$ cat src/rtl/fft_pkg.sv
// Shared FFT definitions: default sample/address widths,
// buffer FSM states and the bit-reverse helper used by FFT stages.
package fft_pkg;

    localparam int WORDSIZE_DEF = 16;
    localparam int ADDRSIZE_DEF = 5;

    typedef enum logic {
        FILL,
        DRAIN
    } buf_state_e;

    // Reverse the low w bits of a (w <= 16); upper result bits are zero.
    function automatic logic [15:0] bitrev(input logic [15:0] a, input int w);
        logic [15:0] r;
        for (int i = 0; i < 16; i++) begin
            r[i] = a[15-i];
        end
        return r >> (16 - w);
    endfunction

endpackage

$ cat src/rtl/ram.sv
// Single-port synchronous RAM with chip select.
// Read data appears one cycle after a read is issued.
module ram #(
    parameter int WORDSIZE = 16,
    parameter int ADDRSIZE = 5,
    parameter int NUMADDR  = 32
) (
    input  logic                clk,
    input  logic                cs,
    input  logic                wr_en,
    input  logic                rd_en,
    input  logic [ADDRSIZE-1:0] addr,
    input  logic [WORDSIZE-1:0] wdata,
    output logic [WORDSIZE-1:0] rdata
);

    logic [WORDSIZE-1:0] mem [NUMADDR];

    always_ff @(posedge clk) begin
        if (cs && wr_en) begin
            mem[addr] <= wdata;
        end
        if (cs && rd_en) begin
            rdata <= mem[addr];
        end
    end

endmodule

$ cat src/rtl/bitrev_buf.sv
// Frame buffer: fills N samples in natural order, then drains them
// in bit-reversed address order through a 2-entry output FIFO.
module bitrev_buf
    import fft_pkg::*;
#(
    parameter int WORDSIZE = WORDSIZE_DEF,
    parameter int ADDRSIZE = ADDRSIZE_DEF
) (
    input  logic                clk,
    input  logic                rst,
    input  logic [WORDSIZE-1:0] in_data,
    input  logic                in_valid,
    output logic                in_ready,
    output logic [WORDSIZE-1:0] out_data,
    output logic                out_valid,
    input  logic                out_ready,
    output logic                out_last
);

    localparam int N = 2 ** ADDRSIZE;

    buf_state_e          state, state_nx;
    logic [ADDRSIZE-1:0] wr_cnt;
    logic [ADDRSIZE:0]   rd_cnt;
    logic                rd_vld, rd_last;
    logic [1:0]          cnt;
    logic [WORDSIZE-1:0] d0, d1;
    logic                l0, l1;

    logic                wr_en, rd_issue;
    logic                in_xfer, out_xfer;
    logic [1:0]          occ, wpos;
    logic                space;
    logic [ADDRSIZE-1:0] rev_addr, ram_addr;
    logic [WORDSIZE-1:0] rdata;

    assign in_xfer   = in_valid && in_ready;
    assign out_valid = (cnt != 2'd0);
    assign out_xfer  = out_valid && out_ready;
    assign out_data  = d0;
    assign out_last  = out_valid && l0;

    // Entries held plus the read in flight must fit after this cycle's pop.
    assign occ   = cnt + {1'b0, rd_vld};
    assign space = (occ - {1'b0, out_xfer}) < 2'd2;
    assign wpos  = cnt - {1'b0, out_xfer};

    assign rev_addr = ADDRSIZE'(bitrev(16'(rd_cnt[ADDRSIZE-1:0]), ADDRSIZE));
    assign ram_addr = (state == FILL) ? wr_cnt : rev_addr;

    always_comb begin
        state_nx = state;
        in_ready = 1'b0;
        wr_en    = 1'b0;
        rd_issue = 1'b0;
        unique case (state)
            FILL: begin
                in_ready = 1'b1;
                wr_en    = in_valid;
                if (in_valid && (&wr_cnt)) begin
                    state_nx = DRAIN;
                end
            end
            DRAIN: begin
                rd_issue = !rd_cnt[ADDRSIZE] && space;
                if (out_xfer && l0) begin
                    state_nx = FILL;
                end
            end
        endcase
    end

    always_ff @(posedge clk or posedge rst) begin
        if (rst) begin
            state   <= FILL;
            wr_cnt  <= '0;
            rd_cnt  <= '0;
            rd_vld  <= 1'b0;
            rd_last <= 1'b0;
        end else begin
            state   <= state_nx;
            rd_vld  <= rd_issue;
            rd_last <= rd_issue && (&rd_cnt[ADDRSIZE-1:0]);
            if (in_xfer) begin
                wr_cnt <= wr_cnt + {{(ADDRSIZE-1){1'b0}}, 1'b1};
            end
            if (state == DRAIN && state_nx == FILL) begin
                rd_cnt <= '0;
            end else if (rd_issue) begin
                rd_cnt <= rd_cnt + {{ADDRSIZE{1'b0}}, 1'b1};
            end
        end
    end

    // Pop shifts the tail forward; a push then lands behind what remains.
    always_ff @(posedge clk or posedge rst) begin
        if (rst) begin
            cnt <= 2'd0;
            d0  <= '0;
            d1  <= '0;
            l0  <= 1'b0;
            l1  <= 1'b0;
        end else begin
            cnt <= cnt + {1'b0, rd_vld} - {1'b0, out_xfer};
            if (out_xfer) begin
                d0 <= d1;
                l0 <= l1;
            end
            if (rd_vld) begin
                if (wpos == 2'd0) begin
                    d0 <= rdata;
                    l0 <= rd_last;
                end else begin
                    d1 <= rdata;
                    l1 <= rd_last;
                end
            end
        end
    end

    ram #(
        .WORDSIZE(WORDSIZE),
        .ADDRSIZE(ADDRSIZE),
        .NUMADDR (N)
    ) u_ram (
        .clk  (clk),
        .cs   (wr_en || rd_issue),
        .wr_en(wr_en),
        .rd_en(rd_issue),
        .addr (ram_addr),
        .wdata(in_data),
        .rdata(rdata)
    );

endmodule

$ cat config.mk
export PLATFORM = asap7
export DESIGN_NAME = bitrev_buf
export DESIGN_NICKNAME = d
export VERILOG_FILES = /design/src/rtl/fft_pkg.sv /design/src/rtl/ram.sv /design/src/rtl/bitrev_buf.sv
export SDC_FILE = /design/constraint.sdc
export NUM_CORES = 1
export LEC_CHECK = 0
export ABC_AREA = 1
export ABC_CLOCK_PERIOD_IN_PS = 710
export BUFFER_PORTS_ARGS = -buffer_cell BUFx2_ASAP7_75t_R
export CORE_ASPECT_RATIO = 0.5
export CORE_MARGIN = 1
export CORE_UTILIZATION = 30
export CORNER = TC
export CTS_CLUSTER_DIAMETER = 30
export DETAILED_ROUTE_END_ITERATION = 8
export PLACE_DENSITY_LB_ADDON = 0.2
export SLEW_MARGIN = 10
export SYNTH_ARGS = -nofsm -noshare
export SYNTH_HDL_FRONTEND = slang
export SYNTH_SLANG_ARGS = --single-unit
$ cat constraint.sdc
# times in ps, capacitances in fF
create_clock -name clk -period 710 [get_ports clk]
set_clock_uncertainty 10 [all_clocks]
set_input_delay 71 -clock clk [delete_from_list [all_inputs] [get_ports clk]]
set_output_delay 71 -clock clk [all_outputs]
set_load 0.5 [all_outputs]
# ---- Yosys cells after proc, flatten, opt, wreduce, memory -nomap -nowiden
# Memory sizes are Yosys's and may differ from the RTL's. A register that Yosys moved wholly into a read port is not among the register bits.
# Index checks and enable logic that the tools add are counted.
dict set report totals {
  output_inout_bits 19
  ramBits 512
  inputBits 20
  reg_bits 50
  elab_cells 55
  mem_count 1
}
dict set report classes {
  n_bitwise 3
  magnitude_cmp 1
  addsub 5
  n_reduce_logical 18
  mux 17
}
# name depth width read_ports rd_clocked_by_memory_dff write_ports line_no
set mem_list {}
lappend mem_list {u_ram.mem 32 16 1 1 1 ram.sv:17} ;# logic [WORDSIZE-1:0] mem [NUMADDR];
# operator count
set ops {}
lappend ops {{$mux 16} 3}
lappend ops {{$mux 6} 2}
lappend ops {{$logic_and 1x1->1} 10}
lappend ops {{$mux 1} 10}
lappend ops {{$reduce_and 5->1} 2}
lappend ops {{$add 6x1->6 const B} 1}
lappend ops {{$add 5x1->5 const B} 1}
lappend ops {{$mux 5} 1}
lappend ops {{$reduce_bool 2->1} 2}
lappend ops {{$sub 2x1->2} 2}
lappend ops {{$not 1->1} 3}
lappend ops {{$add 2x1->2} 1}
lappend ops {{$logic_not 2->1} 1}
lappend ops {{$lt 2x2->1 const B} 1}
lappend ops {{$pmux 1 s2} 1}
lappend ops {{$reduce_and 2->1} 1}
lappend ops {{$logic_not 1->1} 1}
lappend ops {{$logic_or 1x1->1} 1}

# ---- Logic depth before layout (Yosys ltp)
# Gate-level depths: netlist of run 1.
dict set report depth {
  word_depth 10
  mapped_depth 13
}

# ---- Hierarchy
# A second synthesis of run 1 with hierarchy kept.
dict set report hier_totals {
  hier_cells 3473
  area_unflattened_um2 421.100
}
# mod instances cells_each area_per_inst_um2
set modules_own_cells {}
lappend modules_own_cells {ram 1 3199 381.180}
lappend modules_own_cells {bitrev_buf 1 274 39.920}

# ---- Least setup slack after synthesis of run 1
# Ideal clock, no wire load.
dict set report synth_path {
  path_type {register to register}
  startpoint {reg state}
  endpoint {mem u_ram.mem[1][11]}
  required_time_ps 682.0
  arrival_time_ps 345.5
  stages_incl_launch_ff 13
  synth_period_minus_slack_ps 373.4
  n_path_buf 4
  setup_time_ps 18.0
  slack_ps 336.6
  cell_sequence {DFFASRHQNx1 -> BUFx6f -> BUFx12f -> NAND2x1 -> NAND2x2 -> INVx1 -> AND3x1 -> BUFx6f -> INVx2 -> OR3x2 -> BUFx3 -> NAND2x1 -> OA21x2}
}
dict set report synth_via {
  elab_chain_len 5
}
# element line_no
set synth_lines {}
lappend synth_lines {{start, declared} bitrev_buf.sv:22} ;# buf_state_e state, state_nx;
lappend synth_lines {{start signal, assigned} bitrev_buf.sv:81} ;# state <= state_nx;
lappend synth_lines {{$mux 1} bitrev_buf.sv:56} ;# unique case (state)
lappend synth_lines {{$logic_or 1x1->1} bitrev_buf.sv:127} ;# .cs (wr_en || rd_issue),
lappend synth_lines {{$logic_and 1x1->1} ram.sv:20} ;# if (cs && wr_en) begin
lappend synth_lines {{$mux 1} ram.sv:20}
lappend synth_lines {{$mux 1 (implied by the code)} ram.sv:21} ;# mem[addr] <= wdata;
lappend synth_lines {{end, declared} ram.sv:17}
# Parallel ways exist; a longest one is shown, timed or not.

# ---- Worst setup path after layout of run 1
dict set report layout_path {
  startpoint {reg state}
  endpoint {reg u_ram.rdata[4], read port of u_ram.mem}
}
dict set report layout_via {
  elab_chain_len 3
}
# element line_no
set layout_lines {}
lappend layout_lines {{$mux 1} bitrev_buf.sv:56}
lappend layout_lines {{$logic_or 1x1->1} bitrev_buf.sv:127}
lappend layout_lines {{$logic_and 1x1->1} ram.sv:23} ;# if (cs && rd_en) begin
lappend layout_lines {{end, declared} ram.sv:14} ;# output logic [WORDSIZE-1:0] rdata
# Parallel ways exist; a longest one is shown, timed or not.
# A chain may end at the register's enable or synchronous reset.

==> results of run 1 <==
## sequential cells by signal (all words and copies together), names as in the netlist
name         count
u_ram.mem      512
state            1
rd_cnt           6
out_data        16
u_ram.rdata     16
d1              16
cnt              2
rd_vld           1
l1               1
l0               1
rd_last          1
wr_cnt           5
## power by group through the flow
| stage | Sequential [mW] | Combinational [mW] | Clock, mW |
|---|---|---|---|
| floorplan | 2.06 | 2.67 | 0 |
| global placement | 2.11 | 3.03 | 0 |
| detailed placement | 2.11 | 3.04 | 0 |
| CTS | 2.07 | 3.05 | 0.945 |
| global route | 2.09 | 3.21 | 0.975 |
| finish | 2.07 | 3.05 | 0.935 |
## routing by layer
layer	wire length [um]	global-route usage [%]	vias up
M1	-	-	10700
M2	5240	21.6	16500
M3	4930	15.4	1023
M4	586	1.29	119
M5	139	0.855	0
M6	0	0	0
M7	0	0	-
## cells by family after synthesis
family / count (synthesis)
other: 1
and+or+nand+nor: 1063
xor gates and xnor gates: 7
DFF: 578
AOI/OAI and AO/OA: 1125
buffers and inverters: 638
## final timing paths
check	start	end	slack, ps	cells after the start
hold reg to reg	u_ram.mem[1][6]	u_ram.mem[1][6]	56	2
setup / recovery	state	u_ram.rdata[4]	111	10
setup reg to reg	state	u_ram.rdata[4]	111	10
hold / removal	in_valid	wr_cnt[1]	18	3
max in group asynchronous	rst	rd_cnt[0]	607	2
min in group asynchronous	rst	out_data[1]	24	2
## final cells by class
| cell class | count | area (um2) | share of cell area (%) |
|---|---|---|---|
| clock inverters | 4 | 0.452 | 0.101 |
| flip-flops and latches | 578 | 173 | 38.6 |
| inverters | 354 | 15.8 | 3.52 |
| clock buffers | 58 | 18.4 | 4.11 |
| repair buffers | 95 | 9.42 | 2.10 |
| tie cells | 50 | 2.19 | 0.488 |
| multi-input cells | 2195 | 220 | 49.1 |
| well taps | 296 | 8.63 | 1.93 |
## worst register-to-register path: stages (launching register included)
cell and delay [ps]:
DFFASRHQNx1 119, OAI21x1 67, INVx8 40, BUFx10 77
BUFx24 32, BUFx24 61, AOI21x1 80, OAI21x1 15
NAND2x1 24, NOR3x1 32, AOI21x1 24
## cells in the final DEF, fill, tap and decap left out, types with 2 or more instances in the layout
cell type	instances
OR3x2	5
NOR2x2	3
BUFx4f	4
BUFx6f	9
BUFx16f	5
DFFHQNx1	528
AO21x1	368
AO221x1	17
AND4x1	2
OAI22x1	16
NAND3x1	80
DFFASRHQNx1	50
OR3x1	50
OAI21x1	248
NAND2x1	357
NOR3x2	3
AOI21x1	194
INVx3	2
BUFx24	35
TIEHIx1	50
NAND2x2	13
XOR2x2	7
OA21x2	272
INVx2	11
NOR3x1	16
BUFx10	9
AND2x2	20
NOR2x1	493
BUFx3	40
BUFx2	49
AND3x1	20
INVx1	342
AO21x2	10
## per-stage QoR
stage | util (%) | cells | area, um2 | hold slack [ps] | power, mW
after global routing | 31.6 | 3630 | 448 | 12.7 | 6.28
after floorplan | - | 3461 | 433 | 54.0 | 4.73
after global placement | 30.2 | 3564 | 428 | 55.4 | 5.13
after detailed placement | 30.2 | 3564 | 428 | 55.3 | 5.15
after CTS | 31.6 | 3628 | 447 | 8.08 | 6.07
final | 31.6 | 3630 | 448 | 18.3 | 6.05
==> reports/summary.txt, run 1 <==
SYNTH
------------------------------------------------------------------------------------------
Proportion of register bits with asynchronous set or reset after synthesis           8.65%
Most repeated cell in the gate-level netlist after synthesis                      DFFHQNx1
Post-synthesis compound-gate area fraction                                           27.3%
Yosys reg bits                                                                         578
Syn. warnings                                                                            1
Netlist Area Pre-Place                                                             431 um2
Dominant synthesized flop cell                                                    DFFHQNx1
Dominant combinational cell family by area after synthesis                    compound AO/OA/AOI/OAI gates
Synth top area cells                                                          DFFHQNx1, NOR2x1, AO21x1, NAND2x1, OAI21x1
XOR/XNOR Fraction of Synth Area                                                     0.261%
Avg Cell Area, Syn                                                               0.126 um2
Share of synthesized cell area in full adder, half adder and majority cells             0%
Unique masters post-synth                                                               34
Post-synthesis share of cell area spent on and, or, nand and nor gates               23.6%
Portion of synthesized cell area occupied by the leading cell type                   35.8%
Portion of the post-synthesis area used by sequential elements                       40.2%
Synth top cells by count                                                      DFFHQNx1, NOR2x1, AO21x1
Cells after Synth                                                                     3412
Largest area contributor in the synthesized netlist                               DFFHQNx1

TIMING
------------------------------------------------------------------------------------------
Period utilization                                                                   84.3%
Total Negative Setup Slacks                                                           0 ps
Period minus WS final                                                               599 ps
Setup WS post-layout                                                                111 ps
Tightest Pin Transition                                                             262 ps
Slew Limit Headroom                                                                  18.2%
Final count of negative-setup-slack endpoints                                            0
Hold violation count in the final report                                                 0
Max-slew violations                                                                      0
Unrepaired setup endpoints after global routing                                         no
Highest clock rate                                                                1670 MHz

STATUS
------------------------------------------------------------------------------------------
Run status                                                                    complete, no violations

CLOCK NETWORK
------------------------------------------------------------------------------------------
Clock sink total                                                                       578
Register clock-pin slew on the reported worst setup and hold paths                   19 ps
H-Tree Depth                                                                             2
Skew-Pair Late Insertion Delay                                                       84 ps
Cts bufs inserted                                                                       34
Clock tree from TritonCTS                                                            built
Clk buf depth                                                                            3
Hold bufs inserted after CTS                                                             2
Clk Tree Root Cell                                                                 BUFx16f
Post-CTS setup buffer count                                                              0
Number of resized instances in the post-cts repair step                                  0

PLACED DESIGN
------------------------------------------------------------------------------------------
Post-DP HPWL                                                                       6.53 mm
Post-Place Worst Slack                                                              129 ps
Placer's final routability congestion estimate                                       0.544
Buffers added on ports                                                                  38

SETUP PATH
------------------------------------------------------------------------------------------
Critical setup path kind                                                      flop to flop
Worst endpoint required time                                                        765 ps
Critical path, cell by cell                                                   OAI21x1 -> INVx8 -> BUFx10 -> BUFx24 -> BUFx24 -> AOI21x1 -> OAI21x1 -> NAND2x1 -> NOR3x1 -> AOI21x1
Top delay family on crit path                                                 buffers and inverters
Sort of element at the start of the critical path                                     flop
Slowest library cell on the worst path                                         DFFASRHQNx1
Largest fanout on the critical path                                                     69
Slowest stage delay, CP                                                             119 ps
Critical Path Sink Type                                                               flop
Combined buffer and inverter count along the critical path                               4
Arrival time at the worst endpoint                                                  654 ps

POWER AND IR DROP
------------------------------------------------------------------------------------------
Sw Pwr                                                                             2.44 mW
Switching Share                                                                      40.3%
Proportion of power drawn by flip-flops and latches                                  34.1%
Internal                                                                           3.61 mW
Leakage power figure                                                                361 nW
Combinational share of power                                                         50.4%
Power per standard cell area                                                  13500 nW/um2
VDD IR max                                                                         6.42 mV
Share of total power in the clock network                                            15.4%

FINISH
------------------------------------------------------------------------------------------
Layout net count                                                                      3328
Number of antenna diodes                                                                 0
Fillcell total                                                                        6533
Syn-to-layout area delta                                                             4.02%
Fraction of final layout cells with drive strength greater than 1                    15.1%

JOB
------------------------------------------------------------------------------------------
Max-cap check violation count                                                            0

DRT
------------------------------------------------------------------------------------------
First DRT Iteration DRCs                                                               535
Final routed DRC violation total                                                         0
Average vias per placed instance                                                      7.82
Post-detailed-route wirelength per cell                                            3.00 um
Post-route ant nets                                                                      0
Count of vias placed by the detailed router                                          28400
Post-Route WL                                                                      10.9 mm
Length of the first detailed-routing pass in iterations                                  4

GLOBAL ROUTE
------------------------------------------------------------------------------------------
Global-route wire length before repair                                             15.7 mm
Vias in the first global route                                                       24600
Pin count of the biggest net entering global routing                                   132
GRT overflow                                                                             0
Total track usage                                                                    8.03%

FLOORPLANNING
------------------------------------------------------------------------------------------
Die Outline Area                                                                  1600 um2
Initial standard-cell utilization of the core                                        30.4%
Core ar.                                                                          1420 um2
Ports placed on the boundary                                                            39
Width of the die                                                                   55.6 um
Die span in y                                                                      28.8 um
Count of standard-cell rows                                                             98

MIN PATH
------------------------------------------------------------------------------------------
Worst min path class                                                          primary input to flop

(Power assumes the default switching activity.)
==> run 2: changes to the inputs <==
Settings changed: ABC_CLOCK_PERIOD_IN_PS 710 to 625.
Clock period 710 ps to 625 ps, I/O delays scaled along.
==> reports/summary.txt, run 2 (synthesis results as in run 1) <==
FINISH
-------------------------------------------------------------------------------------
Syn-to-layout area delta                                                        3.49%
Highest-count cells in the layout ignoring fill and taps                 DFFHQNx1, NOR2x1, AO21x1, NAND2x1, INVx1
Number of antenna diodes                                                            0   unchanged
Register with the highest flop count                                        u_ram.mem
Cell Count, Final, Fillers Out                                                   3623   -0.19%
Layout net count                                                                 3323   -0.15%
Number of flip-flops in the largest register                                      512   unchanged
Fillcell total                                                                   6529   -0.061%
Utilization after layout                                                        31.5%   -0.16 points
Most frequent standard cell in the layout excluding fill and tap cells       DFFHQNx1
Fraction of final layout cells with drive strength greater than 1               14.9%   -0.18 points
Finished layout cell area                                                     446 um2   -0.50%

FLOORPLANNING
-------------------------------------------------------------------------------------
Initial standard-cell utilization of the core                                   30.4%   unchanged
Ports placed on the boundary                                                       39   unchanged
Width of the die                                                              55.6 um   unchanged
Count of standard-cell rows                                                        98   unchanged
Die Outline Area                                                             1600 um2   unchanged
Die span in y                                                                 28.8 um   unchanged
Core ar.                                                                     1420 um2   unchanged

DRT
-------------------------------------------------------------------------------------
Average vias per placed instance                                                 7.86   +0.44%
WL M2                                                                         5.27 mm   +0.59%
M3 WL post-DR                                                                 5.00 mm   +1.4%
Uppermost routed layer                                                             M5
Routed wl M4                                                                   681 um   +16%
Final routed DRC violation total                                                    0   unchanged
Post-detailed-route wirelength per cell                                       3.06 um   +1.9%
Length of the first detailed-routing pass in iterations                             4   unchanged
Count of vias placed by the detailed router                                     28500   +0.25%
Post-Route WL                                                                 11.1 mm   +1.7%
First DRT Iteration DRCs                                                          497   -7.1%
Post-route ant nets                                                                 0   unchanged

SETUP PATH
-------------------------------------------------------------------------------------
Largest fanout on the critical path                                                32   -54%
Arrival time at the worst endpoint                                             620 ps   -34 ps
FF-to-FF path depth                                                                 7   -3
Critical path, cell by cell                                              INVx2 -> NOR2x1 -> NOR2x1 -> AND4x1 -> NAND2x2 -> NAND2x1 -> OA21x2
Critical Path Sink                                                       u_ram.mem[6][7]
Critical Path Sink Type                                                          flop
Slowest library cell on the worst path                                    DFFASRHQNx1
Worst reg2reg path startpoint                                                   state
Sort of element at the start of the critical path                                flop
Capturing point of the worst reg2reg path                                u_ram.mem[6][7]
Slowest stage delay, CP                                                        121 ps   +2 ps
Critical setup path kind                                                 flop to flop
Most frequent cell on the critical path                                        NOR2x1
Worst endpoint required time                                                   689 ps   -76 ps
Origin of the worst setup path                                                  state
Flop-to-flop setup slack                                                        69 ps   -42 ps

TIMING
-------------------------------------------------------------------------------------
Period minus WS final                                                          556 ps   -42.8 ps
Final Hold Slack                                                              13.7 ps   -4.66 ps
Total Negative Setup Slacks                                                      0 ps   unchanged
Max-slew violations                                                                 0   unchanged
Setup WS post-layout                                                          69.0 ps   -42.2 ps
Unrepaired setup endpoints after global routing                                    no
Tightest Pin Transition                                                        303 ps   +40.6 ps
Final count of negative-setup-slack endpoints                                       0   unchanged
Highest clock rate                                                           1800 MHz   +7.7%
Hold violation count in the final report                                            0   unchanged
Period utilization                                                              89.0%   +4.6 points
Slew Limit Headroom                                                             5.46%   -13 points

CLOCK NETWORK
-------------------------------------------------------------------------------------
Cts bufs inserted                                                                  31   -8.8%
H-Tree Depth                                                                        1   -1
Skew-Pair Late Insertion Delay                                                  95 ps   +10 ps
Clk buf depth                                                                       3   unchanged
Clock sink total                                                                  578   unchanged
Clock tree from TritonCTS                                                       built
Clk Tree Root Cell                                                            BUFx16f
Register clock-pin slew on the reported worst setup and hold paths              17 ps   about the same

PLACED DESIGN
-------------------------------------------------------------------------------------
Post-Place Worst Slack                                                        83.6 ps   -45.6 ps
Total placed cells including tap cells                                           3563   -0.028%
Buffers added on ports                                                             38   unchanged
Placed cell areas                                                             428 um2   about the same
Placer's final routability congestion estimate                                  0.543   -0.11%
Post-DP HPWL                                                                  6.50 mm   -0.48%

STATUS
-------------------------------------------------------------------------------------
Run status                                                               complete, no violations

GLOBAL ROUTE
-------------------------------------------------------------------------------------
Pin count of the biggest net entering global routing                              156   +18%
Global-route wire length before repair                                        15.8 mm   +0.78%
Total track usage                                                               8.10%   +0.073 points
Vias in the first global route                                                  24300   -1.2%
GRT overflow                                                                        0   unchanged

POWER AND IR DROP
-------------------------------------------------------------------------------------
Combinational share of power                                                    51.0%   +0.6 points
Proportion of power drawn by flip-flops and latches                             34.4%   +0.3 points
Switching Share                                                                 40.6%   +0.26 points
Sw Pwr                                                                        2.77 mW   +14%
VDD IR max                                                                    8.70 mV   +36%
Leakage power figure                                                           358 nW   -0.84%
Overall power after layout                                                    6.83 mW   +13%
Power per standard cell area                                             15300 nW/um2   +13%
Share of total power in the clock network                                       14.6%   -0.8 points
Internal                                                                      4.06 mW   +12%

MIN PATH
-------------------------------------------------------------------------------------
Worst min path class                                                     primary input to async pin

JOB
-------------------------------------------------------------------------------------
Max-cap check violation count                                                       0   unchanged

run 2: how the worst min path moves through the flow:
stage / start / end / cells after the start
after floorplan: u_ram.mem[1][5] / u_ram.mem[1][5] / 2
after global placement: u_ram.mem[25][9] / u_ram.mem[25][9] / 2
after CTS: out_ready / cnt[0] / 4
final: rst / out_data[1] / 4
after global routing: rst / out_data[1] / 4
after detailed placement: u_ram.mem[1][3] / u_ram.mem[1][3] / 2
run 2: what timing repair did:
| item | CTS | global route |
|---|---|---|
| hold buffers | 3 | 0 |
| hold endpoints to repair | 25 | 0 |
| setup buffers | 0 | 0 |
| gates resized for setup | 0 | 0 |
run 2: layout make-up:
type                       instances  area, um2  area share (%)
multi-input combinational       2195        220            49.4
sequential                       578        173            38.8
clock buffer                      49       16.4            3.69
inverter                         354       15.8            3.54
timing repair buffer              93       8.82            1.98
tap                              296       8.63            1.94
tie                               50       2.19           0.491
clock inverter                     8      0.758           0.170
run 2: routing by layer:
layer  track usage [%]  vias to the layer above
M7                   0                        -
M6                   0                        0
M5               0.716                        0
M4                1.42                       87
M3                15.4                     1137
M2                21.9                    16500
M1                   -                    10700
run 2: power by group through the flow:
stage	Sequential (mW)	Clock [mW]	Combinational, mW
2_1_floorplan	2.34	0	3.03
4_1_cts	2.36	1.01	3.47
3_5_place_dp	2.40	0	3.46
3_3_place_gp	2.40	0	3.44
6_report	2.35	0.998	3.48
5_1_grt	2.38	1.04	3.65
run 2: critical path, delay by kind of cell (launching register included):
family | cells | cell delay [ps]
buf+inv | 1 | 38
compound gates | 1 | 27
simple gates | 5 | 313
flops | 1 | 121
